Note: the PDK is modified. The flow below ran on ASAP7 with modified .lib files, in which the cells' delays, pin capacitances and power were randomly rescaled. The results are therefore not those of the original ASAP7. The other PDK files (.lef, .gds, wire RC) are unchanged.

## src/rtl/gray_capture_sync.sv

```systemverilog
// Captures an asynchronous 4-bit Gray code through a 2-flop synchroniser and a stability filter, then checks each new code for a legal single-bit step.
// Latency: STABLE_CYCLES+3 edges from input to GRAY. Backpressure: a one-entry pending buffer absorbs one stalled code; further codes overwrite it and set ovf_err.
module gray_capture_sync #(
  parameter int STABLE_CYCLES = 4,
  parameter int CNT_W         = 4
) (
  input  logic       clk,
  input  logic       rst_n,
  input  logic [3:0] gray_in,
  input  logic       gray_ready,
  input  logic       err_clr,
  output logic [3:0] GRAY,
  output logic       gray_valid,
  output logic       step_err,
  output logic       ovf_err
);

  localparam logic [CNT_W-1:0] CNT_MAX = CNT_W'(STABLE_CYCLES - 1);

  logic [3:0]       r_s1, r_s2, r_cand, r_acc, r_pend, r_gray;
  logic [CNT_W-1:0] r_cnt;
  logic             r_first, r_pend_full, r_vld, r_step, r_ovf;

  logic       w_accept, w_step_bad, w_ovf_set;
  logic [3:0] w_diff;

  assign w_diff     = r_cand ^ r_acc;
  assign w_accept   = (r_cnt == CNT_MAX) && (r_s2 == r_cand) && (r_first || (r_cand != r_acc));
  assign w_step_bad = !r_first && ($countones(w_diff) != 1);
  // Overflow only when the buffer is already full and nothing drains this edge.
  assign w_ovf_set  = w_accept && r_vld && !gray_ready && r_pend_full;

  always_ff @(posedge clk or negedge rst_n) begin
    if (!rst_n) begin
      r_s1 <= '0;
      r_s2 <= '0;
    end else begin
      r_s1 <= gray_in;
      r_s2 <= r_s1;
    end
  end

  always_ff @(posedge clk or negedge rst_n) begin
    if (!rst_n) begin
      r_cand <= '0;
      r_cnt  <= '0;
    end else if (r_s2 != r_cand) begin
      r_cand <= r_s2;
      r_cnt  <= '0;
    end else if (r_cnt < CNT_MAX) begin
      r_cnt  <= r_cnt + 1'b1;
    end
  end

  always_ff @(posedge clk or negedge rst_n) begin
    if (!rst_n) begin
      r_acc   <= '0;
      r_first <= 1'b1;
    end else if (w_accept) begin
      r_acc   <= r_cand;
      r_first <= 1'b0;
    end
  end

  always_ff @(posedge clk or negedge rst_n) begin
    if (!rst_n) begin
      r_gray      <= '0;
      r_vld       <= 1'b0;
      r_pend      <= '0;
      r_pend_full <= 1'b0;
    end else if (!r_vld) begin
      if (w_accept) begin
        r_gray <= r_cand;
        r_vld  <= 1'b1;
      end
    end else if (gray_ready) begin
      if (r_pend_full) begin
        r_gray <= r_pend;
        if (w_accept) r_pend <= r_cand;
        else          r_pend_full <= 1'b0;
      end else if (w_accept) begin
        r_gray <= r_cand;
      end else begin
        r_vld <= 1'b0;
      end
    end else if (w_accept) begin
      r_pend      <= r_cand;
      r_pend_full <= 1'b1;
    end
  end

  // A new error at the same edge as err_clr wins.
  always_ff @(posedge clk or negedge rst_n) begin
    if (!rst_n) begin
      r_step <= 1'b0;
      r_ovf  <= 1'b0;
    end else begin
      r_step <= (r_step && !err_clr) || (w_accept && w_step_bad);
      r_ovf  <= (r_ovf && !err_clr) || w_ovf_set;
    end
  end

  assign GRAY       = r_gray;
  assign gray_valid = r_vld;
  assign step_err   = r_step;
  assign ovf_err    = r_ovf;

endmodule
```

## config.mk

```make
export PLATFORM = asap7
export DESIGN_NAME = gray_capture_sync
export DESIGN_NICKNAME = d
export VERILOG_FILES = /design/src/rtl/gray_capture_sync.sv
export SDC_FILE = /design/constraint.sdc
export NUM_CORES = 1
export LEC_CHECK = 0
export BUFFER_PORTS_ARGS = -buffer_cell BUFx2_ASAP7_75t_R
export CORE_MARGIN = 1
export CORE_UTILIZATION = 50
export CORNER = WC
export CTS_CLUSTER_SIZE = 25
export DETAILED_ROUTE_END_ITERATION = 12
export PLACE_DENSITY = 0.78
export SETUP_SLACK_MARGIN = 30.0
export SYNTH_ARGS = -nofsm -noshare
export SYNTH_HDL_FRONTEND = slang
export SYNTH_SLANG_ARGS = --single-unit
export WC_NLDM_LIB_FILES = /design/modified/asap7sc7p5t_AO_RVT_SS_nldm_211120.lib /design/modified/asap7sc7p5t_INVBUF_RVT_SS_nldm_220122.lib /design/modified/asap7sc7p5t_OA_RVT_SS_nldm_211120.lib /design/modified/asap7sc7p5t_SIMPLE_RVT_SS_nldm_211120.lib /design/modified/asap7sc7p5t_SEQ_RVT_SS_nldm_220123.lib
```

## constraint.sdc

```tcl
# times in ps, capacitances in fF
create_clock -name clk -period 531 [get_ports clk]
set_input_delay 79.65 -clock clk [delete_from_list [all_inputs] [get_ports clk]]
set_output_delay 79.65 -clock clk [all_outputs]
set_load 5 [all_outputs]
```

## asap7_excerpts/config.mk

```make
# Some lines of asap7/config.mk
# The design's config.mk overrides what is set with ?=.
export DONT_USE_CELLS          = *x1p*_ASAP7* *xp*_ASAP7*
export DONT_USE_CELLS          += SDF* ICG*
export IO_PLACER_H             ?= M4
export IO_PLACER_V             ?= M5
export PLACE_DENSITY ?= 0.60
export MIN_ROUTING_LAYER       ?= M2
export MIN_CLK_ROUTING_LAYER   ?= M4
export MAX_ROUTING_LAYER       ?= M7
```

## asap7_excerpts/tech.lef

```lef
# Some lines of asap7/lef/asap7_tech_1x_201209.lef
LAYER M1
  TYPE ROUTING ;
  DIRECTION VERTICAL ;
  PITCH 0.036 ;
  WIDTH 0.018 ;
END M1
LAYER M2
  TYPE ROUTING ;
  DIRECTION HORIZONTAL ;
  WIDTH 0.018 ;
  PITCH 0.045 0.036 ;
END M2
LAYER M3
  TYPE ROUTING ;
  DIRECTION VERTICAL ;
  PITCH 0.036 ;
  WIDTH 0.018 ;
END M3
LAYER M4
  TYPE ROUTING ;
  DIRECTION HORIZONTAL ;
  PITCH 0.048 ;
  WIDTH 0.024 ;
END M4
LAYER M5
  TYPE ROUTING ;
  DIRECTION VERTICAL ;
  PITCH 0.048 ;
  WIDTH 0.024 ;
END M5
LAYER M6
  TYPE ROUTING ;
  DIRECTION HORIZONTAL ;
  PITCH 0.064 ;
  WIDTH 0.032 ;
END M6
LAYER M7
  TYPE ROUTING ;
  DIRECTION VERTICAL ;
  PITCH 0.064 ;
  WIDTH 0.032 ;
  TYPE ROUTING ;
  DIRECTION VERTICAL ;
END M7
# Some lines of asap7/lef/asap7sc7p5t_28_R_1x_220121a.lef
SITE asap7sc7p5t
  CLASS CORE ;
  SIZE 0.054 BY 0.270 ;
END asap7sc7p5t
```

## asap7_excerpts/setRC.tcl

```tcl
# Some lines of asap7/setRC.tcl
# Resistance in kohm and capacitance in fF, per um of wire. Final timing uses extracted values instead.
set_layer_rc -layer M2 -resistance 4.62311E-02 -capacitance 1.84542E-01
set_layer_rc -layer M3 -resistance 3.63251E-02 -capacitance 1.53955E-01
set_layer_rc -layer M4 -resistance 2.03083E-02 -capacitance 1.89434E-01
set_layer_rc -layer M5 -resistance 1.93005E-02 -capacitance 1.71593E-01
set_layer_rc -layer M6 -resistance 1.18619E-02 -capacitance 1.76146E-01
set_layer_rc -layer M7 -resistance 1.25311E-02 -capacitance 1.47030E-01
set_wire_rc -signal -resistance 3.23151E-02 -capacitance 1.73323E-01
set_wire_rc -clock -resistance 5.13971E-02 -capacitance 1.44549E-01
```

## asap7_excerpts/modified/cells.lib

```liberty
/* modified .lib (not the original values) */
/* An excerpt, not the whole library; the values are the modified ones that the flow read. Cells:
   for some kinds of gate, the type with the most instances after synthesis (run 1). Some cells of
   the worst setup path after synthesis (run 1) are included. Some of that path's arcs have their
   delay table, with only the index points near the path's slews and loads. Of an arc's conditions,
   only those that set its delay on the path are kept. Further tables are examples, with their first
   few index points only. Units and nominal conditions, the same in each file, are given once.
   Everything else is left out. */
/* /design/modified/asap7sc7p5t_AO_RVT_SS_nldm_211120.lib (modified) */
library (asap7sc7p5t_AO_RVT_SS_nldm_211120) {
  delay_model : table_lookup;
  capacitive_load_unit (1,ff);
  leakage_power_unit : "1pW";
  time_unit : "1ps";
  voltage_unit : "1V";
  nom_voltage : 0.63;
  lu_table_template (delay_template_7x7_x1) {
    variable_1 : input_net_transition;
    variable_2 : total_output_net_capacitance;
  }
  cell (AOI21x1_ASAP7_75t_R) {
    area : 0.11664;
    leakage_power () {
      value : 1790.68;
    }
    pin (Y) {
      direction : output;
      function : "(!A1 * !B) + (!A2 * !B)";
      timing () {
        related_pin : "A1";
        timing_sense : negative_unate;
        timing_type : combinational;
        cell_rise (delay_template_7x7_x1) {
          index_1 ("5, 10");
          index_2 ("0.36, 0.72, 1.44");
          values ( \
            "8.19026, 9.86184, 13.0803", \
            "8.99871, 10.6825, 13.9475" \
          );
        }
      }
    }
    pin (A1) {
      direction : input;
      capacitance : 1.11181;
    }
    pin (A2) {
      direction : input;
      capacitance : 0.95618;
    }
    pin (B) {
      direction : input;
      capacitance : 1.15166;
    }
  }
}
/* /design/modified/asap7sc7p5t_INVBUF_RVT_SS_nldm_220122.lib (modified) */
library (asap7sc7p5t_INVBUF_RVT_SS_nldm_211120) {
  lu_table_template (delay_template_7x7_x1) {
    variable_1 : input_net_transition;
    variable_2 : total_output_net_capacitance;
  }
  power_lut_template (power_template_7x7_x1) {
    variable_1 : input_transition_time;
    variable_2 : total_output_net_capacitance;
  }
  cell (BUFx3_ASAP7_75t_R) {
    area : 0.08748;
    leakage_power () {
      value : 1895.33;
    }
    pin (Y) {
      direction : output;
      function : "A";
      timing () {
        related_pin : "A";
        timing_sense : positive_unate;
        timing_type : combinational;
        cell_fall (delay_template_7x7_x1) {
          index_1 ("20, 40");
          index_2 ("2.88, 5.76, 11.52");
          values ( \
            "28.7896, 33.6521, 42.2527", \
            "34.7468, 39.6277, 48.2248" \
          );
        }
      }
    }
    pin (A) {
      direction : input;
      capacitance : 0.693494;
    }
  }
  cell (INVx1_ASAP7_75t_R) {
    area : 0.04374;
    leakage_power () {
      value : 678.872;
    }
    pin (Y) {
      direction : output;
      function : "!A";
      timing () {
        related_pin : "A";
        timing_sense : negative_unate;
        timing_type : combinational;
        cell_rise (delay_template_7x7_x1) {
          index_1 ("5, 10, 20");
          index_2 ("0.72, 1.44");
          values ( \
            "9.63795, 14.1846", \
            "11.3543, 15.9323", \
            "14.7537, 19.4279" \
          );
        }
      }
      internal_power () {
        related_pin : "A";
        rise_power (power_template_7x7_x1) {
          index_1 ("5, 10");
          index_2 ("0.72, 1.44");
          values ( \
            "0.097796, 0.0993057", \
            "0.0950004, 0.0971522" \
          );
        }
      }
    }
    pin (A) {
      direction : input;
      capacitance : 0.549828;
    }
  }
}
/* /design/modified/asap7sc7p5t_OA_RVT_SS_nldm_211120.lib (modified) */
library (asap7sc7p5t_OA_RVT_SS_nldm_211120) {
  lu_table_template (delay_template_7x7_x1) {
    variable_1 : input_net_transition;
    variable_2 : total_output_net_capacitance;
  }
  power_lut_template (power_template_7x7_x1) {
    variable_1 : input_transition_time;
    variable_2 : total_output_net_capacitance;
  }
  cell (OA21x2_ASAP7_75t_R) {
    area : 0.10206;
    leakage_power () {
      value : 1547.32;
    }
    pin (Y) {
      direction : output;
      function : "(A1 * B) + (A2 * B)";
      internal_power () {
        related_pin : "B";
        when : "(!A1 * A2)";
        rise_power (power_template_7x7_x1) {
          index_1 ("5, 10, 20");
          index_2 ("1.44, 2.88");
          values ( \
            "0.123889, 0.129331", \
            "0.122155, 0.127406", \
            "0.119228, 0.123982" \
          );
        }
      }
    }
    pin (A1) {
      direction : input;
      capacitance : 0.451444;
    }
    pin (A2) {
      direction : input;
      capacitance : 0.477773;
    }
    pin (B) {
      direction : input;
      capacitance : 0.467815;
    }
  }
  cell (OAI21x1_ASAP7_75t_R) {
    area : 0.11664;
    pin (Y) {
      direction : output;
      function : "(!A1 * !A2) + (!B)";
      timing () {
        related_pin : "B";
        timing_sense : negative_unate;
        timing_type : combinational;
        when : "(!A1 * A2)";
        cell_rise (delay_template_7x7_x1) {
          index_1 ("20, 40");
          index_2 ("0.72, 1.44");
          values ( \
            "10.1078, 12.3958", \
            "13.3426, 16.5382" \
          );
        }
      }
    }
    pin (A1) {
      direction : input;
      capacitance : 0.904851;
    }
    pin (A2) {
      direction : input;
      capacitance : 0.769443;
    }
    pin (B) {
      direction : input;
      capacitance : 1.02745;
    }
  }
}
/* /design/modified/asap7sc7p5t_SIMPLE_RVT_SS_nldm_211120.lib (modified) */
library (asap7sc7p5t_SIMPLE_RVT_SS_nldm_211120) {
  lu_table_template (delay_template_7x7_x1) {
    variable_1 : input_net_transition;
    variable_2 : total_output_net_capacitance;
  }
  cell (AND3x1_ASAP7_75t_R) {
    area : 0.08748;
    leakage_power () {
      value : 1100.69;
    }
    pin (Y) {
      direction : output;
      function : "(A * B * C)";
      timing () {
        related_pin : "A";
        timing_sense : positive_unate;
        timing_type : combinational;
        cell_rise (delay_template_7x7_x1) {
          index_1 ("5, 10");
          index_2 ("0.72, 1.44");
          values ( \
            "24.2722, 28.6877", \
            "25.1885, 29.5779" \
          );
        }
      }
    }
    pin (A) {
      direction : input;
      capacitance : 0.680348;
    }
    pin (B) {
      direction : input;
      capacitance : 0.633805;
    }
    pin (C) {
      direction : input;
      capacitance : 0.632825;
    }
  }
  cell (NAND2x1_ASAP7_75t_R) {
    area : 0.08748;
    leakage_power () {
      value : 999.502;
    }
    pin (Y) {
      direction : output;
      function : "(!A) + (!B)";
      timing () {
        related_pin : "A";
        timing_sense : negative_unate;
        timing_type : combinational;
        cell_rise (delay_template_7x7_x1) {
          index_1 ("5, 10");
          index_2 ("0.72, 1.44, 2.88");
          values ( \
            "16.3039, 21.4736, 31.5953", \
            "18.0948, 23.3089, 33.4725" \
          );
        }
      }
    }
    pin (A) {
      direction : input;
      capacitance : 1.10988;
    }
    pin (B) {
      direction : input;
      capacitance : 1.10933;
    }
  }
  cell (NOR2x1_ASAP7_75t_R) {
    area : 0.08748;
    leakage_power () {
      value : 906.195;
    }
    pin (Y) {
      direction : output;
      function : "(!A * !B)";
      timing () {
        related_pin : "A";
        timing_sense : negative_unate;
        timing_type : combinational;
        cell_rise (delay_template_7x7_x1) {
          index_1 ("5, 10, 20");
          index_2 ("0.72, 1.44");
          values ( \
            "9.4824, 12.6445", \
            "10.5922, 13.7778", \
            "12.5135, 15.7228" \
          );
        }
      }
    }
    pin (A) {
      direction : input;
      capacitance : 0.968411;
    }
    pin (B) {
      direction : input;
      capacitance : 0.984324;
    }
  }
  cell (OR4x1_ASAP7_75t_R) {
    area : 0.10206;
    leakage_power () {
      value : 526.805;
    }
    pin (Y) {
      direction : output;
      function : "(A) + (B) + (C) + (D)";
      timing () {
        related_pin : "D";
        timing_sense : positive_unate;
        timing_type : combinational;
        cell_fall (delay_template_7x7_x1) {
          index_1 ("20, 40");
          index_2 ("0.72, 1.44");
          values ( \
            "63.8844, 70.6445", \
            "67.2942, 74.0623" \
          );
        }
      }
    }
    pin (A) {
      direction : input;
      capacitance : 0.498589;
    }
    pin (B) {
      direction : input;
      capacitance : 0.458892;
    }
    pin (C) {
      direction : input;
      capacitance : 0.455268;
    }
    pin (D) {
      direction : input;
      capacitance : 0.472451;
    }
  }
  cell (TIEHIx1_ASAP7_75t_R) {
    area : 0.04374;
    leakage_power () {
      value : 0.936672;
    }
    pin (H) {
      direction : output;
      function : "1";
    }
  }
  cell (XOR2x1_ASAP7_75t_R) {
    area : 0.17496;
    pin (Y) {
      direction : output;
      function : "(A * !B) + (!A * B)";
      timing () {
        related_pin : "A";
        timing_sense : positive_unate;
        timing_type : combinational;
        when : "!B";
        cell_fall (delay_template_7x7_x1) {
          index_1 ("40, 80");
          index_2 ("0.72, 1.44");
          values ( \
            "45.4481, 48.6663", \
            "53.7766, 57.1584" \
          );
        }
      }
    }
    pin (A) {
      direction : input;
      capacitance : 1.26682;
    }
    pin (B) {
      direction : input;
      capacitance : 1.27374;
    }
  }
  cell (XOR2x2_ASAP7_75t_R) {
    area : 0.16038;
    leakage_power () {
      value : 2106.58;
    }
    pin (Y) {
      direction : output;
      function : "(A * !B) + (!A * B)";
    }
    pin (A) {
      direction : input;
      capacitance : 0.762529;
    }
    pin (B) {
      direction : input;
      capacitance : 0.81104;
    }
  }
}
/* /design/modified/asap7sc7p5t_SEQ_RVT_SS_nldm_220123.lib (modified) */
library (asap7sc7p5t_SEQ_RVT_SS_nldm_220123) {
  lu_table_template (delay_template_7x7) {
    variable_1 : input_net_transition;
    variable_2 : total_output_net_capacitance;
  }
  power_lut_template (passive_power_template_7x1) {
    variable_1 : input_transition_time;
  }
  cell (DFFASRHQNx1_ASAP7_75t_R) {
    area : 0.37908;
    leakage_power () {
      value : 2963.25;
    }
    pin (QN) {
      direction : output;
      function : "IQN";
      timing () {
        related_pin : "CLK";
        timing_sense : non_unate;
        timing_type : rising_edge;
        cell_fall (delay_template_7x7) {
          index_1 ("5, 10, 20");
          index_2 ("2.88, 5.76");
          values ( \
            "117.4, 140.622", \
            "119.497, 142.703", \
            "123.659, 146.875" \
          );
        }
      }
    }
    pin (CLK) {
      direction : input;
      capacitance : 0.373225;
      internal_power () {
        when : "(!D * !RESETN * !SETN * !QN)";
        rise_power (passive_power_template_7x1) {
          index_1 ("5, 10, 20");
          values ( \
            "0.133729, 0.132738, 0.13117" \
          );
        }
      }
    }
    pin (D) {
      direction : input;
      capacitance : 0.453917;
    }
    pin (RESETN) {
      direction : input;
      capacitance : 0.605461;
    }
    pin (SETN) {
      direction : input;
      capacitance : 0.882713;
    }
    ff (IQN,IQNN) {
      clear : "!SETN";
      clocked_on : "CLK";
      next_state : "!D";
      preset : "!RESETN";
    }
  }
}
```

Results with the modified .lib:
# --- After elaboration in Yosys (flattened, before gate mapping) ---
# Cells that the tools add are included.
totals:
  reg_bits: 33
  in_bits: 8
  out_inout_bits: 7
  elab_cells: 60
classes:
  add_sub_neg: 4
  order_cmp: 1
  n_eq_ne: 7
  mux: 16
  bitwise_logic: 1
  reduce_logical: 19
op_table:
  columns: ["op", "count"]
  rows:
  - ["2-to-1 mux 4 bit", 9]
  - ["logical AND 1 bit", 9]
  - ["!= test 4 bit", 2]
  - ["2-to-1 mux 1 bit", 7]
  - ["adder 1 x 1 -> 2 bit", 2]
  - ["adder 4 x 1 -> 4 bit, second input constant", 1]
  - ["== test 4 x 2 -> 1 bit, second input constant", 1]
  - ["== test 4 bit", 1]
  - ["less-than comparator 4 x 2 -> 1 bit, second input constant", 1]
  - ["AND reduction 2 bit", 2]
  - ["nonzero test 2 bit", 2]
  - ["XOR 4 bit", 1]
  - ["adder 2 x 2 -> 3 bit", 1]
  - ["zero test 1 bit", 3]
  - ["logical OR 1 bit", 3]
  - ["!= test 3 x 1 -> 1 bit, second input constant", 1]
  - ["!= test 2 x 1 -> 1 bit, second input constant", 1]
  - ["!= test 2 bit, second input constant", 1]

# --- Depth between registers and ports, before layout ---
# Gate-level depths: netlist (run 1).
depth:
  word_depth: 7
  depth_mapped: 8

# --- Worst setup path before layout (run 1) ---
# OpenSTA, ideal clock, no wires.
synth_timing:
  path_kind: "register -> register"
  start: "register r_cand[1]"
  end: "register r_step (netlist: step_err)"
  setup_ps: 40.7
  arrival_time_ps: 456.9
  t_required_ps: 490.3
  setup_slack_ps: 33.4
  stages_incl_launch_ff: 8
  n_path_buf: 2
  period_less_slack_ps: 497.6
  cell_sequence: "DFFASRHQNx1 -> XOR2x1 -> OR4x1 -> BUFx3 -> OR5x1 -> BUFx3 -> OR4x1 -> OAI21x1"
synth_between:
  elab_chain_len: 7
  elab_cells_between_ends: 12
  classes_between: "2 x add/sub; 3 x eq/ne; 1 x bitwise; 6 x reduce/logical"
synth_lines:
  columns: ["item", "line_no", "rtl"]
  rows:
  - ["start, declared", "20", "logic [3:0] r_s1, r_s2, r_cand, r_acc, r_pend, r_gray;"]
  - ["start signal, assigned", "48", "r_cand <= r_s2;"]
  - ["XOR 4 bit", "27", "assign w_diff = r_cand ^ r_acc;"]
  - ["adder 1 x 1 -> 2 bit (implied by the code)", "29", "assign w_step_bad = !r_first && ($countones(w_diff) != 1);"]
  - ["adder 2 x 2 -> 3 bit (implied by the code)", "29", null]
  - ["!= test 3 x 1 -> 1 bit", "29", null]
  - ["logical AND 1 bit", "29", null]
  - ["logical AND 1 bit *", "98", "r_step <= (r_step && !err_clr) || (w_accept && w_step_bad);"]
  - ["logical OR 1 bit *", "98", null]
  - ["end signal, assigned", "98", null]
  - ["end, declared", "22", "logic r_first, r_pend_full, r_vld, r_step, r_ovf;"]
# Every way passes the cells marked *; elsewhere a longest branch is shown, timed or not.
# A chain may end at the register's enable or synchronous reset.

# --- Final worst setup path (run 1) ---
layout_timing:
  start: "register r_cand[1]"
  end: "register r_gray[2] (netlist: GRAY[2])"
layout_between:
  elab_chain_len: 7
  elab_cells_between_ends: 9
  classes_between: "2 x eq/ne; 4 x mux; 3 x reduce/logical"
layout_lines:
  columns: ["item", "line_no", "rtl"]
  rows:
  - ["== test 4 bit / != test 4 bit (equally long branches)", "28", "assign w_accept = (r_cnt == CNT_MAX) && (r_s2 == r_cand) && (r_first || (r_cand != r_acc));"]
  - ["logical AND 1 bit / logical OR 1 bit (equally long branches)", "28", null]
  - ["logical AND 1 bit *", "28", null]
  - ["2-to-1 mux 4 bit *", null, null]
  - ["2-to-1 mux 4 bit (2 in series)", null, null]
  - ["2-to-1 mux 4 bit *", null, null]
  - ["end signal, assigned", "73", "r_gray <= r_cand;"]
  - ["end signal, assigned", "78", "r_gray <= r_pend;"]
  - ["end signal, assigned", "82", "r_gray <= r_cand;"]
  - ["end, declared", "20", null]
# Every way passes the cells marked *; elsewhere a longest branch is shown, timed or not. The select of a mux whose other input is x is not followed.

# --- The excerpt's cells in the synthesized netlist (run 1) ---
synth_cells_by_type:
  columns: ["lib_cell", "count", "total_area_um2"]
  rows:
  - ["DFFASRHQNx1", 33, 12.510]
  - ["INVx1", 27, 1.181]
  - ["OA21x2", 10, 1.021]
  - ["NAND2x1", 6, 0.525]
  - ["XOR2x2", 5, 0.802]
  - ["AOI21x1", 5, 0.583]
  - ["NOR2x1", 5, 0.437]
  - ["OAI21x1", 3, 0.350]
  - ["OR4x1", 3, 0.306]
  - ["AND3x1", 2, 0.175]
  - ["BUFx3", 2, 0.175]
  - ["XOR2x1", 1, 0.175]
  - ["TIEHIx1", 1, 0.044]
  - ["other types (12)", 20, 2.654]
  - ["total", 123, 20.937]

# --- Slew, load and delay along the worst setup path after synthesis (run 1) ---
# OpenSTA, ideal clock, no wires.
synth_path_start:
  path_kind: "register -> register"
  launch_clock_arrival_ps: 0.0
synth_arcs:
  columns: ["lib_cell", "arc", "edge_in_out", "input_slew_ps", "load_cap_fF", "cell_delay_ps", "t_out_ps"]
  rows:
  - ["DFFASRHQNx1", "CLK to QN", "rise to fall", 0.0, 3.61, 121.2, 121.2]
  - ["XOR2x1", "A to Y", "fall to fall", 75.6, 0.47, 51.7, 172.9]
  - ["OR4x1", "D to Y", "fall to fall", 25.9, 0.69, 64.6, 237.5]
  - ["BUFx3", "A to Y", "fall to fall", 23.7, 4.75, 33.1, 270.6]
  - ["OR5x1", "C to Y", "fall to fall", 20.1, 0.69, 74.8, 345.4]
  - ["BUFx3", "A to Y", "fall to fall", 28.2, 6.46, 37.1, 382.5]
  - ["OR4x1", "B to Y", "fall to fall", 24.8, 1.03, 64.1, 446.6]
  - ["OAI21x1", "B to Y", "fall to rise", 27.5, 0.45, 10.3, 456.9]
synth_path_end:
  arrival_time_ps: 456.9
  t_required_ps: 490.3
  setup_slack_ps: 33.4

Results with the modified .lib:
==> results of run 1 <==
==> cells in the mapped netlist, drive strengths merged <==
cell,instances,area (um2)
AO22,1,0.131
AOI21,5,0.583
AO21,3,0.262
OR2,1,0.0875
XOR2,6,0.977
OAI21,3,0.350
OA21,10,1.02
OR4,3,0.306
TIEHI,1,0.0437
XNOR2,4,0.642
AND5,1,0.117
AND2,1,0.0875
OR5,1,0.117
AO222,4,0.700
NOR2,5,0.437
BUF,3,0.321
DFFASRHQN,33,12.5
OR3,1,0.0875
AND3,2,0.175
AOI211,1,0.175
AND4,1,0.102
NAND2,6,0.525
INV,27,1.18
==> worst register-to-register path: cells and delay by family (launching register included) <==
family                 cells  stage delay [ps]
XOR/XNOR                   1               51
flip-flops                 1              127
buffers and inverters      1               53
AO/OA/AOI/OAI              1               28
AND/OR/NAND/NOR            3              194
==> area by class of cell <==
| cell class | count | area, um2 | area share, % |
|---|---|---|---|
| Inverter | 27 | 1.18 | 4.60 |
| Tie cell | 33 | 1.44 | 5.62 |
| Clock buffer | 6 | 0.452 | 1.76 |
| Clock inverter | 1 | 0.0437 | 0.170 |
| Sequential cell | 33 | 12.5 | 48.7 |
| Timing Repair Buffer | 25 | 1.84 | 7.15 |
| Multi-Input combinational cell | 59 | 6.88 | 26.8 |
| Tap cell | 46 | 1.34 | 5.22 |
==> per-layer routing <==
layer / wire length, um / GRT usage [%] / vias up / share of wire [%]
M7: 0 / 0 / - / 0
M6: 0 / 0 / 0 / 0
M5: 8 / 2.65 / 0 / 2.7
M4: 28 / 2.82 / 10 / 9.3
M3: 159 / 12.5 / 54 / 53
M2: 105 / 11.6 / 705 / 35
M1: - / - / 482 / -
==> cell families after synthesis <==
group                     after synthesis  share of synthesized area, %
DFF                                    33                          59.7
buffers and inverters                  30                          7.17
AOI/OAI and AO/OA                      27                          15.4
and+or+nand+nor                        22                          9.75
xor gates and xnor gates               10                          7.73
other                                   1                         0.209
==> flip-flops by register name, summed over array words and instances (netlist names) <==
signal / cells
step_err: 1
r_cnt: 4
r_s1: 4
r_pend_full: 1
r_first: 1
r_pend: 4
ovf_err: 1
gray_valid: 1
r_cand: 4
GRAY: 4
r_acc: 4
r_s2: 4
==> repair_timing <==
item | CTS | global route
resized for setup | 0 | 1
hold buffers | 0 | 4
hold endpoints to repair | 0 | 4
setup buffers | 1 | 1
setup endpoints to repair | 8 | 8
==> through the flow <==
step	setup slack, ps	cell area (um2)	power (mW)
after floorplan	33.4	22.3	0.0524
after global placement	35.0	24.7	0.0596
after detailed placement	30.8	24.7	0.0598
after CTS	34.6	25.3	0.0848
after global routing	33.0	25.7	0.0884
final	46.5	25.7	0.0842
==> where the power goes <==
| part | internal (mW) | total [mW] | switching [mW] | leakage [nW] |
|---|---|---|---|---|
| Sequential | 0.0312 | 0.0330 | 0.00180 | 57.2 |
| Clock | 0.00929 | 0.0248 | 0.0155 | 4.45 |
| Combinational | 0.0107 | 0.0264 | 0.0156 | 105 |
| Total | 0.0512 | 0.0842 | 0.0329 | 167 |
==> final timing paths <==
path,endpoint,slack [ps]
max in group asynchronous,r_first,410
hold / removal,ovf_err,16
hold reg to reg,r_s2[1],73
setup / recovery,GRAY[2],46
min in group asynchronous,GRAY[3],30
setup reg to reg,GRAY[2],46
==> out/qor.json, run 1 <==
{
  "worstRegToRegCells": {"value": 6},
  "slowest_stage_cell_cp": {"value": "DFFASRHQNx1_ASAP7_75t_R"},
  "yosysUniqueCellTypes": {"value": 25},
  "final_cell_mix": {"value": "DFFASRHQNx1_ASAP7_75t_R, TIEHIx1_ASAP7_75t_R, BUFx2_ASAP7_75t_R"},
  "hpwlAfterDp": {"value": 230, "unit": "um"},
  "cp_slowest_stage_delay": {"value": 127, "unit": "ps"},
  "floorplan.rows": {"value": 23},
  "final_core_utilization": {"value": 64.4, "unit": "%"},
  "overflow": {"value": 0},
  "timing.critical_path.cells": {"value": "XOR2x1, OR4x1, OR5x1, BUFx3, NOR2x1, AO222x2"},
  "setup.worst_path.class": {"value": "reg -> reg"},
  "ir_worst_vdd": {"value": 1260, "unit": "uV"},
  "report.final.setup_viol": {"value": 0},
  "dieWidth": {"value": 8.47, "unit": "um"},
  "max-cap-violations": {"value": 0},
  "io-pin-count": {"value": 15},
  "fmax": {"value": 2060, "unit": "MHz"},
  "dieArea": {"value": 71.7, "unit": "um2"},
  "max-slew-margin-rel": {"value": 47.9, "unit": "%"},
  "worstHoldPathType": {"value": "in -> reg"},
  "logic_depth_of_the_worst_path_buffers_included": {"value": 6},
  "power.static_leakage": {"value": 167, "unit": "nW"},
  "layout-area-overhead-vs-synth": {"value": 22.7, "unit": "%"},
  "fin_crit": {"value": 485, "unit": "ps"},
  "worst_ep_required_time": {"value": 561, "unit": "ps"},
  "global_placement_routability_congestion": {"value": 0.479},
  "initial_core_util": {"value": 52.5, "unit": "%"},
  "grt_pass1_wl": {"value": 517, "unit": "um"},
  "die_height": {"value": 8.47, "unit": "um"},
  "cts-buffers-inserted": {"value": 5},
  "final_nets": {"value": 192},
  "hold_path_startpoint": {"value": "err_clr"},
  "synthesis.area_per_instance": {"value": 0.170, "unit": "um2"},
  "insertion_delay_of_the_later_clocked_pin_in_the_worst_skew_pair": {"value": 62, "unit": "ps"},
  "power.density": {"value": 3280, "unit": "nW/um2"},
  "post-place-cells": {"value": 217},
  "grt_setup_unrepaired": {"value": "no"},
  "clk_root_buf": {"value": "BUFx2_ASAP7_75t_R"},
  "detail_route.iter0.violations": {"value": 34},
  "worstPathBufferInverterCount": {"value": 1},
  "fin_setup_tns": {"value": 0, "unit": "ps"},
  "finalHoldViolCount": {"value": 0},
  "ctsHtreeMaxLevel": {"value": 2},
  "synth-seq-cells": {"value": 33},
  "cp-start-kind": {"value": "register"},
  "path_max_fanout": {"value": 15},
  "fraction_of_final_layout_cells_with_drive_strength_greater_than_1": {"value": 30.4, "unit": "%"},
  "final-max-slew-violation-count": {"value": 0},
  "portBuffers": {"value": 14},
  "outcome": {"value": "finished, final reports clean"},
  "synth_warnings": {"value": 1},
  "end_kind": {"value": "register"},
  "diodes": {"value": 0},
  "post_synth_inst_count": {"value": 123},
  "number_of_vias_after_detailed_routing": {"value": 1251},
  "drt_pre_antenna_iters": {"value": 2},
  "skew": {"value": 4.88, "unit": "ps"},
  "grt_use_total": {"value": 6.00, "unit": "%"},
  "crit-reg2reg-launch": {"value": "r_cand[1]"},
  "vias_per_cell": {"value": 5.44},
  "worst_pin_slew": {"value": 167, "unit": "ps"},
  "post-route-period-util": {"value": 91.3, "unit": "%"},
  "wirelength": {"value": 300, "unit": "um"},
  "timing.critical_path.from": {"value": "r_cand[1]"},
  "cts_tree": {"value": "done"},
  "number_of_global_route_vias_before_repair": {"value": 1206},
  "remaining_drc_errors": {"value": 0},
  "postRouteAntennaNets": {"value": 0},
  "fp.coreArea": {"value": 39.9, "unit": "um2"},
  "grt_start_max_net_pins": {"value": 34},
  "cts_sinks": {"value": 33},
  "cts_max_path_buffers": {"value": 2},
  "worst_hold_slack": {"value": 16.0, "unit": "ps"},
  "avgRoutedWirePerCell": {"value": 1.30, "unit": "um"},
  "clkSlewWorstSetupHoldPaths": {"value": 32, "unit": "ps"},
  "post_synth_instance_area": {"value": 20.9, "unit": "um2"},
  "cp_top_family": {"value": "simple AND/OR/NAND/NOR gates"},
  "timing.critical_path.arrival": {"value": 514, "unit": "ps"},
  "count_of_filler_cells_inserted_in_the_layout": {"value": 207},
  "min_path_cells": {"value": 2},
  "stdcell_count": {"value": 230},
  "synth_seq_area_share": {"value": 59.7, "unit": "%"}
}
Power figures use the tool's default switching activity.
==> run 2, diff against run 1 <==
--- a/config.mk
+++ b/config.mk
@@ -5,13 +5,14 @@
 export SDC_FILE = /design/constraint.sdc
 export NUM_CORES = 1
 export LEC_CHECK = 0
+export ABC_AREA = 1
 export BUFFER_PORTS_ARGS = -buffer_cell BUFx2_ASAP7_75t_R
 export CORE_MARGIN = 1
 export CORE_UTILIZATION = 50
 export CORNER = WC
 export CTS_CLUSTER_SIZE = 25
 export DETAILED_ROUTE_END_ITERATION = 12
-export PLACE_DENSITY = 0.78
+export PLACE_DENSITY = 0.7
 export SETUP_SLACK_MARGIN = 30.0
 export SYNTH_ARGS = -nofsm -noshare
 export SYNTH_HDL_FRONTEND = slang
Results with the modified .lib:
==> run 2 against run 1 <==
- area after synthesis up 16%
- utilization decreased by 2.5 points
- die area up 12%
- via count grew 19%
- final cell count grew 18%
- synthesized cell count grew 35%
- first-iteration DRC count rose by 53%
- largest power group unchanged
==> out/qor.json, run 2 <==
{
  "outcome": {"value": "finished, final reports clean", "change": "unchanged"},
  "report.final.setup_viol": {"value": 0, "change": "unchanged"},
  "fin_crit": {"value": 402, "unit": "ps", "change": "was 485 ps"},
  "synth_seq_area_share": {"value": 51.3, "unit": "%", "change": "was 59.7%"},
  "post_cts.repair.setup_buffers": {"value": 0, "change": "was 1"},
  "timing.critical_path.arrival": {"value": 438, "unit": "ps", "change": "was 514 ps"},
  "fmax": {"value": 2490, "unit": "MHz", "change": "was 2060 MHz"},
  "power_frac_seq": {"value": 41.0, "unit": "%", "change": "was 39.2%"},
  "power_report.internal_total": {"value": 0.0416, "unit": "mW", "change": "was 0.0512 mW"},
  "power.share.clock": {"value": 40.1, "unit": "%", "change": "was 29.4%"},
  "grt_use_total": {"value": 6.25, "unit": "%", "change": "was 6.00%"},
  "dieWidth": {"value": 8.98, "unit": "um", "change": "was 8.47 um"},
  "diodes": {"value": 0, "change": "unchanged"},
  "most_repeated_cell_in_the_gate_level_netlist_after_synthesis": {"value": "INVx1_ASAP7_75t_R", "change": "was DFFASRHQNx1_ASAP7_75t_R"},
  "final_core_utilization": {"value": 61.9, "unit": "%", "change": "was 64.4%"},
  "final_cell_mix": {"value": "INVx1_ASAP7_75t_R, DFFASRHQNx1_ASAP7_75t_R, TIEHIx1_ASAP7_75t_R", "change": "was DFFASRHQNx1_ASAP7_75t_R, TIEHIx1_ASAP7_75t_R, BUFx2_ASAP7_75t_R"},
  "initial_core_util": {"value": 52.2, "unit": "%", "change": "was 52.5%"},
  "layout.cells.most_common": {"value": "INVx1_ASAP7_75t_R"},
  "synthFlopType": {"value": "DFFASRHQNx1_ASAP7_75t_R", "change": "unchanged"},
  "power.density": {"value": 2540, "unit": "nW/um2", "change": "was 3280 nW/um2"},
  "post_synth_most_frequent_cells": {"value": "INVx1_ASAP7_75t_R, DFFASRHQNx1_ASAP7_75t_R, NOR2x1_ASAP7_75t_R", "change": "was DFFASRHQNx1_ASAP7_75t_R, INVx1_ASAP7_75t_R, OA21x2_ASAP7_75t_R"},
  "post-place-cells": {"value": 259, "change": "was 217"},
  "postRouteAntennaNets": {"value": 0, "change": "unchanged"},
  "hpwlAfterDp": {"value": 280, "unit": "um", "change": "was 230 um"},
  "final_nets": {"value": 228, "change": "was 192"},
  "ctsHtreeMaxLevel": {"value": 2, "change": "unchanged"},
  "remaining_drc_errors": {"value": 0, "change": "unchanged"},
  "floorplan.rows": {"value": 25, "change": "was 23"},
  "synthesis.area_per_instance": {"value": 0.147, "unit": "um2", "change": "was 0.170 um2"},
  "power.static_leakage": {"value": 200, "unit": "nW", "change": "was 167 nW"},
  "post_synth_inst_count": {"value": 166, "change": "was 123"},
  "worst_ep_required_time": {"value": 567, "unit": "ps", "change": "was 561 ps"},
  "synth.top_cell.area_share": {"value": 51.3, "unit": "%", "change": "was 59.7%"},
  "dp_slack": {"value": 134, "unit": "ps", "change": "was 30.8 ps"},
  "number_of_vias_after_detailed_routing": {"value": 1490, "change": "was 1251"},
  "avgRoutedWirePerCell": {"value": 1.31, "unit": "um", "change": "was 1.30 um"},
  "total_switching_power": {"value": 0.0316, "unit": "mW", "change": "was 0.0329 mW"},
  "cts_max_path_buffers": {"value": 2, "change": "unchanged"},
  "netSwitchingFraction": {"value": 43.1, "unit": "%", "change": "was 39.0%"},
  "cp-start-kind": {"value": "register", "change": "unchanged"},
  "synthTopCellsByArea": {"value": "DFFASRHQNx1_ASAP7_75t_R, NOR2x1_ASAP7_75t_R, OAI21x1_ASAP7_75t_R", "change": "was DFFASRHQNx1_ASAP7_75t_R, INVx1_ASAP7_75t_R, OA21x2_ASAP7_75t_R"},
  "max-slew-margin-rel": {"value": 48.1, "unit": "%", "change": "was 47.9%"},
  "clk_root_buf": {"value": "BUFx2_ASAP7_75t_R", "change": "unchanged"},
  "stdcell_count": {"value": 271, "change": "was 230"},
  "post-route-period-util": {"value": 75.7, "unit": "%", "change": "was 91.3%"},
  "layout-area-overhead-vs-synth": {"value": 18.5, "unit": "%", "change": "was 22.7%"},
  "fraction_of_final_layout_cells_with_drive_strength_greater_than_1": {"value": 22.2, "unit": "%", "change": "was 30.4%"},
  "power.share.combinational": {"value": 19.0, "unit": "%", "change": "was 31.3%"},
  "path_max_fanout": {"value": 13, "change": "was 15"},
  "portBuffers": {"value": 14, "change": "unchanged"},
  "worst_pin_slew": {"value": 166, "unit": "ps", "change": "was 167 ps"},
  "yosysUniqueCellTypes": {"value": 25, "change": "unchanged"},
  "wirelength": {"value": 354, "unit": "um", "change": "was 300 um"},
  "ir_worst_vdd": {"value": 821, "unit": "uV", "change": "was 1260 uV"},
  "setup.worst_path.class": {"value": "reg -> reg", "change": "unchanged"},
  "io-pin-count": {"value": 15, "change": "unchanged"},
  "number_of_global_route_vias_before_repair": {"value": 1426, "change": "was 1206"},
  "skew": {"value": 6.61, "unit": "ps", "change": "was 4.88 ps"},
  "grt_start_max_net_pins": {"value": 34, "change": "unchanged"},
  "post_cts_resized": {"value": 0, "change": "unchanged"},
  "count_of_filler_cells_inserted_in_the_layout": {"value": 265, "change": "was 207"},
  "overflow": {"value": 0, "change": "unchanged"},
  "detail_route.iter0.violations": {"value": 52, "change": "was 34"},
  "post_synth_instance_area": {"value": 24.4, "unit": "um2", "change": "was 20.9 um2"},
  "synth-seq-cells": {"value": 33, "change": "unchanged"},
  "insertion_delay_of_the_later_clocked_pin_in_the_worst_skew_pair": {"value": 67, "unit": "ps", "change": "was 62 ps"},
  "global_placement_routability_congestion": {"value": 0.519, "change": "was 0.479"},
  "fin_setup_tns": {"value": 0, "unit": "ps", "change": "unchanged"},
  "vias_per_cell": {"value": 5.50, "change": "was 5.44"},
  "clkSlewWorstSetupHoldPaths": {"value": 44, "unit": "ps", "change": "was 32 ps"},
  "cts-buffers-inserted": {"value": 5, "change": "unchanged"},
  "cts_sinks": {"value": 33, "change": "unchanged"},
  "grt_setup_unrepaired": {"value": "no", "change": "unchanged"},
  "fp.coreArea": {"value": 46.7, "unit": "um2", "change": "was 39.9 um2"},
  "synth_area_leader_cell": {"value": "DFFASRHQNx1_ASAP7_75t_R", "change": "unchanged"},
  "final-max-slew-violation-count": {"value": 0, "change": "unchanged"},
  "grt_pass1_wl": {"value": 617, "unit": "um", "change": "was 517 um"},
  "dieArea": {"value": 80.6, "unit": "um2", "change": "was 71.7 um2"},
  "fin_ws": {"value": 129, "unit": "ps", "change": "was 46.5 ps"},
  "max-cap-violations": {"value": 0, "change": "unchanged"},
  "die_height": {"value": 8.98, "unit": "um", "change": "was 8.47 um"},
  "finalHoldViolCount": {"value": 0, "change": "unchanged"},
  "report.power.total": {"value": 0.0734, "unit": "mW", "change": "was 0.0842 mW"},
  "drt_pre_antenna_iters": {"value": 2, "change": "unchanged"},
  "cts_tree": {"value": "done", "change": "unchanged"},
  "synth_warnings": {"value": 1, "change": "unchanged"},
  "cts_hold_buffers": {"value": 4, "change": "was 0"},
  "share_of_flip_flops_with_an_asynchronous_set_or_reset_after_synthesis": {"value": 100, "unit": "%", "change": "unchanged"},
  "worstHoldPathType": {"value": "in -> reg", "change": "unchanged"},
  "end_kind": {"value": "register", "change": "unchanged"}
}
## run 2: stage by stage
step                hold slack [ps]  cell area [um2]
floorplan                      31.2             25.8
global placement               74.5             27.9
detailed placement             75.2             27.9
CTS                            19.2             28.9
global route                   14.7             28.9
finish                         21.6             28.9
## run 2: power groups by stage
stage	clock [mW]	sequential, mW	combinational [mW]
after floorplan	0	0.0306	0.00997
after global routing	0.0319	0.0303	0.0148
after detailed placement	0	0.0309	0.0136
after global placement	0	0.0309	0.0134
after CTS	0.0301	0.0301	0.0140
final	0.0294	0.0301	0.0139
## run 2: kinds of logic after synthesis
kind of cell | Yosys count | synth area share, %
simple gates | 51 | 21.1
compound gates | 40 | 19.2
buf+inv | 41 | 8.20
flops | 33 | 51.3
other cells | 1 | 0.180
## run 2: worst max-delay path: stages, from the launching register on
cell,delay [ps]
DFFASRHQNx1_ASAP7_75t_R,160
AND2x2_ASAP7_75t_R,44
OAI22x1_ASAP7_75t_R,23
NOR2x1_ASAP7_75t_R,15
INVx1_ASAP7_75t_R,13
OAI21x1_ASAP7_75t_R,45
AO21x1_ASAP7_75t_R,47
OAI21x1_ASAP7_75t_R,19
## run 2: path summary, 6_finish.rpt
path	cells past startpoint	startpoint	slack, ps	to
max	7	r_cand[1]	129	GRAY[0]
min	2	gray_in[3]	22	r_s1[3]
max reg2reg	7	r_cand[1]	129	GRAY[0]
min reg2reg	1	r_s1[1]	74	r_s2[1]
max in group asynchronous	1	rst_n	415	r_first
min in group asynchronous	1	rst_n	22	gray_valid
## run 2: final cells by class
| class | count | area [um2] | area share (%) |
|---|---|---|---|
| tap | 50 | 1.46 | 5.05 |
| clock inverter | 3 | 0.262 | 0.909 |
| inverter | 38 | 1.71 | 5.91 |
| clock buffer | 5 | 0.365 | 1.26 |
| tie | 33 | 1.44 | 5.00 |
| timing repair buffer | 18 | 1.31 | 4.55 |
| multi-input combinational | 91 | 9.81 | 34.0 |
| sequential | 33 | 12.5 | 43.3 |
## run 2: per-layer routing
layer | up-vias | global-route usage, % | wire length (um)
M1 | 587 | - | -
M2 | 840 | 13.3 | 138
M3 | 48 | 12.7 | 183
M4 | 15 | 2.52 | 21
M5 | 0 | 2.03 | 12
M6 | 0 | 0 | 0
M7 | - | 0 | 0
==> run 3, diff against run 2 <==
--- a/config.mk
+++ b/config.mk
@@ -12,7 +12,7 @@
 export CORNER = WC
 export CTS_CLUSTER_SIZE = 25
 export DETAILED_ROUTE_END_ITERATION = 12
-export PLACE_DENSITY = 0.7
+export PLACE_DENSITY = 0.73
 export SETUP_SLACK_MARGIN = 30.0
 export SYNTH_ARGS = -nofsm -noshare
 export SYNTH_HDL_FRONTEND = slang
==> constraint.sdc (replaced) <==
# times in ps, capacitances in fF
create_clock -name clk -period 353 [get_ports clk]
set_input_delay 52.95 -clock clk [delete_from_list [all_inputs] [get_ports clk]]
set_output_delay 52.95 -clock clk [all_outputs]
set_load 5 [all_outputs]
Results with the modified .lib:
==> run 3 against run 2 <==
- die area did not move
- sequential power rose by 47%
- sequential cell count did not move
- non-clock buffer count rose by 36
- critical path depth did not move
- first-iteration DRC count fell by 58%
- total power rose by 56%
- worst setup slack got worse by 120 ps
- via count rose by 9.9%
- final area rose by 10%
- clock-buffer cell count did not move
- hold slack got worse by 11 ps
- largest cell class unchanged
- largest power group is now clock
==> out/qor.json, run 3 (synthesized netlist as in run 2, its figures left out) <==
{
  "hpwlAfterDp": {"value": 299, "unit": "um", "change": "was 280 um"},
  "skew": {"value": 5.91, "unit": "ps", "change": "was 6.61 ps"},
  "max-slew-margin-rel": {"value": 64.8, "unit": "%", "change": "was 48.1%"},
  "vias_per_cell": {"value": 5.32, "change": "was 5.50"},
  "global_placement_routability_congestion": {"value": 0.512, "change": "was 0.519"},
  "wirelength": {"value": 402, "unit": "um", "change": "was 354 um"},
  "floorplan.rows": {"value": 25, "change": "unchanged"},
  "power.density": {"value": 3600, "unit": "nW/um2", "change": "was 2540 nW/um2"},
  "drt_pre_antenna_iters": {"value": 3, "change": "was 2"},
  "grt_pass1_wl": {"value": 668, "unit": "um", "change": "was 617 um"},
  "stdcell_count": {"value": 308, "change": "was 271"},
  "worst_ep_required_time": {"value": 390, "unit": "ps", "change": "was 567 ps"},
  "overflow": {"value": 0, "change": "unchanged"},
  "report.final.setup_viol": {"value": 0, "change": "unchanged"},
  "worst_hold_slack": {"value": 10.4, "unit": "ps", "change": "was 21.6 ps"},
  "m4RoutedLength": {"value": 28, "unit": "um", "change": "was 21 um"},
  "worst_pin_slew": {"value": 113, "unit": "ps", "change": "was 166 ps"},
  "worstHoldPathType": {"value": "in -> async", "change": "was in -> reg"},
  "clkSlewWorstSetupHoldPaths": {"value": 42, "unit": "ps", "change": "was 44 ps"},
  "postLayoutCellArea": {"value": 31.8, "unit": "um2", "change": "was 28.9 um2"},
  "max-cap-violations": {"value": 0, "change": "unchanged"},
  "fin_setup_tns": {"value": 0, "unit": "ps", "change": "unchanged"},
  "die_height": {"value": 8.98, "unit": "um", "change": "unchanged"},
  "ir_worst_vdd": {"value": 1090, "unit": "uV", "change": "was 821 uV"},
  "avgRoutedWirePerCell": {"value": 1.31, "unit": "um", "change": "about the same"},
  "postRouteAntennaNets": {"value": 0, "change": "unchanged"},
  "final_cell_mix": {"value": "BUFx2_ASAP7_75t_R, INVx1_ASAP7_75t_R, DFFASRHQNx1_ASAP7_75t_R, TIEHIx1_ASAP7_75t_R, NOR2x1_ASAP7_75t_R", "change": "was INVx1_ASAP7_75t_R, DFFASRHQNx1_ASAP7_75t_R, TIEHIx1_ASAP7_75t_R"},
  "path_max_fanout": {"value": 5, "change": "was 13"},
  "dieArea": {"value": 80.6, "unit": "um2", "change": "unchanged"},
  "timing.critical_path.arrival": {"value": 380, "unit": "ps", "change": "was 438 ps"},
  "end_kind": {"value": "register", "change": "unchanged"},
  "grt_use_total": {"value": 6.82, "unit": "%", "change": "was 6.25%"},
  "timing.critical_path.cells": {"value": "AND2x2, OAI22x1, NOR3x2, OAI21x1, BUFx3, OAI21x1, OAI21x1", "change": "was AND2x2, OAI22x1, NOR2x1, INVx1, OAI21x1, AO21x1, OAI21x1"},
  "cts_sinks": {"value": 33, "change": "unchanged"},
  "remaining_drc_errors": {"value": 0, "change": "unchanged"},
  "clk_root_buf": {"value": "BUFx2_ASAP7_75t_R", "change": "unchanged"},
  "detailroute.wirelength.m3": {"value": 217, "unit": "um", "change": "was 183 um"},
  "postPlaceCellArea": {"value": 28.9, "unit": "um2", "change": "was 27.9 um2"},
  "final_nets": {"value": 265, "change": "was 228"},
  "diodes": {"value": 0, "change": "unchanged"},
  "cts_max_path_buffers": {"value": 2, "change": "unchanged"},
  "count_of_filler_cells_inserted_in_the_layout": {"value": 248, "change": "was 265"},
  "initial_core_util": {"value": 52.2, "unit": "%", "change": "unchanged"},
  "fmax": {"value": 2910, "unit": "MHz", "change": "was 2490 MHz"},
  "ctsHtreeMaxLevel": {"value": 2, "change": "unchanged"},
  "insertion_delay_of_the_later_clocked_pin_in_the_worst_skew_pair": {"value": 66, "unit": "ps", "change": "was 67 ps"},
  "io-pin-count": {"value": 15, "change": "unchanged"},
  "outcome": {"value": "finished, final reports clean", "change": "unchanged"},
  "grt_start_max_net_pins": {"value": 23, "change": "was 34"},
  "slowest_stage_cell_cp": {"value": "DFFASRHQNx1_ASAP7_75t_R", "change": "unchanged"},
  "number_of_global_route_vias_before_repair": {"value": 1576, "change": "was 1426"},
  "power.static_leakage": {"value": 236, "unit": "nW", "change": "was 200 nW"},
  "final_core_utilization": {"value": 68.2, "unit": "%", "change": "was 61.9%"},
  "finalHoldViolCount": {"value": 0, "change": "unchanged"},
  "post-place-cells": {"value": 271, "change": "was 259"},
  "number_of_vias_after_detailed_routing": {"value": 1638, "change": "was 1490"},
  "post-route-period-util": {"value": 97.3, "unit": "%", "change": "was 75.7%"},
  "fraction_of_final_layout_cells_with_drive_strength_greater_than_1": {"value": 34.1, "unit": "%", "change": "was 22.2%"},
  "cp-start-kind": {"value": "register", "change": "unchanged"},
  "cts_tree": {"value": "done", "change": "unchanged"},
  "layout.cells.most_common": {"value": "BUFx2_ASAP7_75t_R", "change": "was INVx1_ASAP7_75t_R"},
  "cts-buffers-inserted": {"value": 5, "change": "unchanged"},
  "setup.worst_path.class": {"value": "reg -> reg", "change": "unchanged"},
  "portBuffers": {"value": 14, "change": "unchanged"},
  "dieWidth": {"value": 8.98, "unit": "um", "change": "unchanged"},
  "route.layer.m2.wl": {"value": 143, "unit": "um", "change": "was 138 um"},
  "cp_slowest_stage_delay": {"value": 142, "unit": "ps", "change": "was 160 ps"},
  "fp.coreArea": {"value": 46.7, "unit": "um2", "change": "unchanged"},
  "final-max-slew-violation-count": {"value": 0, "change": "unchanged"},
  "detail_route.iter0.violations": {"value": 22, "change": "was 52"},
  "grt_setup_unrepaired": {"value": "yes", "change": "was no"},
  "fin_crit": {"value": 344, "unit": "ps", "change": "was 402 ps"},
  "cp_common_cell": {"value": "OAI21x1_ASAP7_75t_R", "change": "unchanged"},
  "layout-area-overhead-vs-synth": {"value": 30.6, "unit": "%", "change": "was 18.5%"}
}
## run 3: layout make-up
class,count,area [um2],share of cell area (%)
Clock buffer,5,0.365,1.15
Clock inverter,3,0.262,0.825
Inverter,38,1.75,5.50
Multi-Input combinational cell,92,9.94,31.2
Sequential cell,33,12.5,39.3
Tap cell,50,1.46,4.58
Tie cell,33,1.44,4.54
Timing Repair Buffer,54,4.10,12.9
## run 3: report_power, final
group	internal [mW]	switching [mW]
registers	0.0418	0.00227
clock network	0.0141	0.0303
logic	0.00951	0.0164
## run 3: worst max-delay path: cells and delay by family, from the launching register on
family | cells | cell delay [ps]
AO/OA/AOI/OAI | 4 | 72
AND/OR/NAND/NOR | 2 | 60
buffers and inverters | 1 | 38
flip-flops | 1 | 142
## run 3: final timing paths
path                            startpoint  cells past startpoint     endpoint  slack [ps]
worst max-delay path             r_cand[3]                      7    r_pend[1]           9
worst min-delay path                 rst_n                      3  r_pend_full          10
worst max register to register   r_cand[3]                      7    r_pend[1]           9
worst min register to register     r_s1[1]                      1      r_s2[1]          74
max in group asynchronous            rst_n                      3      r_first         287
min in group clk                gray_ready                      4  r_pend_full          11
## run 3: metal layers
layer	share of wire (%)	global-route usage (%)	vias up
M4	7.0	2.62	14
M3	54	14.7	61
M2	36	13.5	900
M1	-	-	663
M7	0	0	-
M6	0	0	0
M5	3.0	2.31	0
## run 3: through the flow
stage               setup WS, ps  power (mW)
floorplan                   5.71      0.0609
global placement            3.62      0.0672
detailed placement         -6.28      0.0678
CTS                         8.18       0.114
global route              -0.441       0.120
finish                      9.44       0.115
## run 3: repair_timing
item,in CTS,in global routing
setup endpoints to repair,17,16
cloned,1,0
setup buffers,8,9
pin swaps,8,14
endpoints found under the hold margin,17,0
resized for setup,7,2
hold buffers,11,0
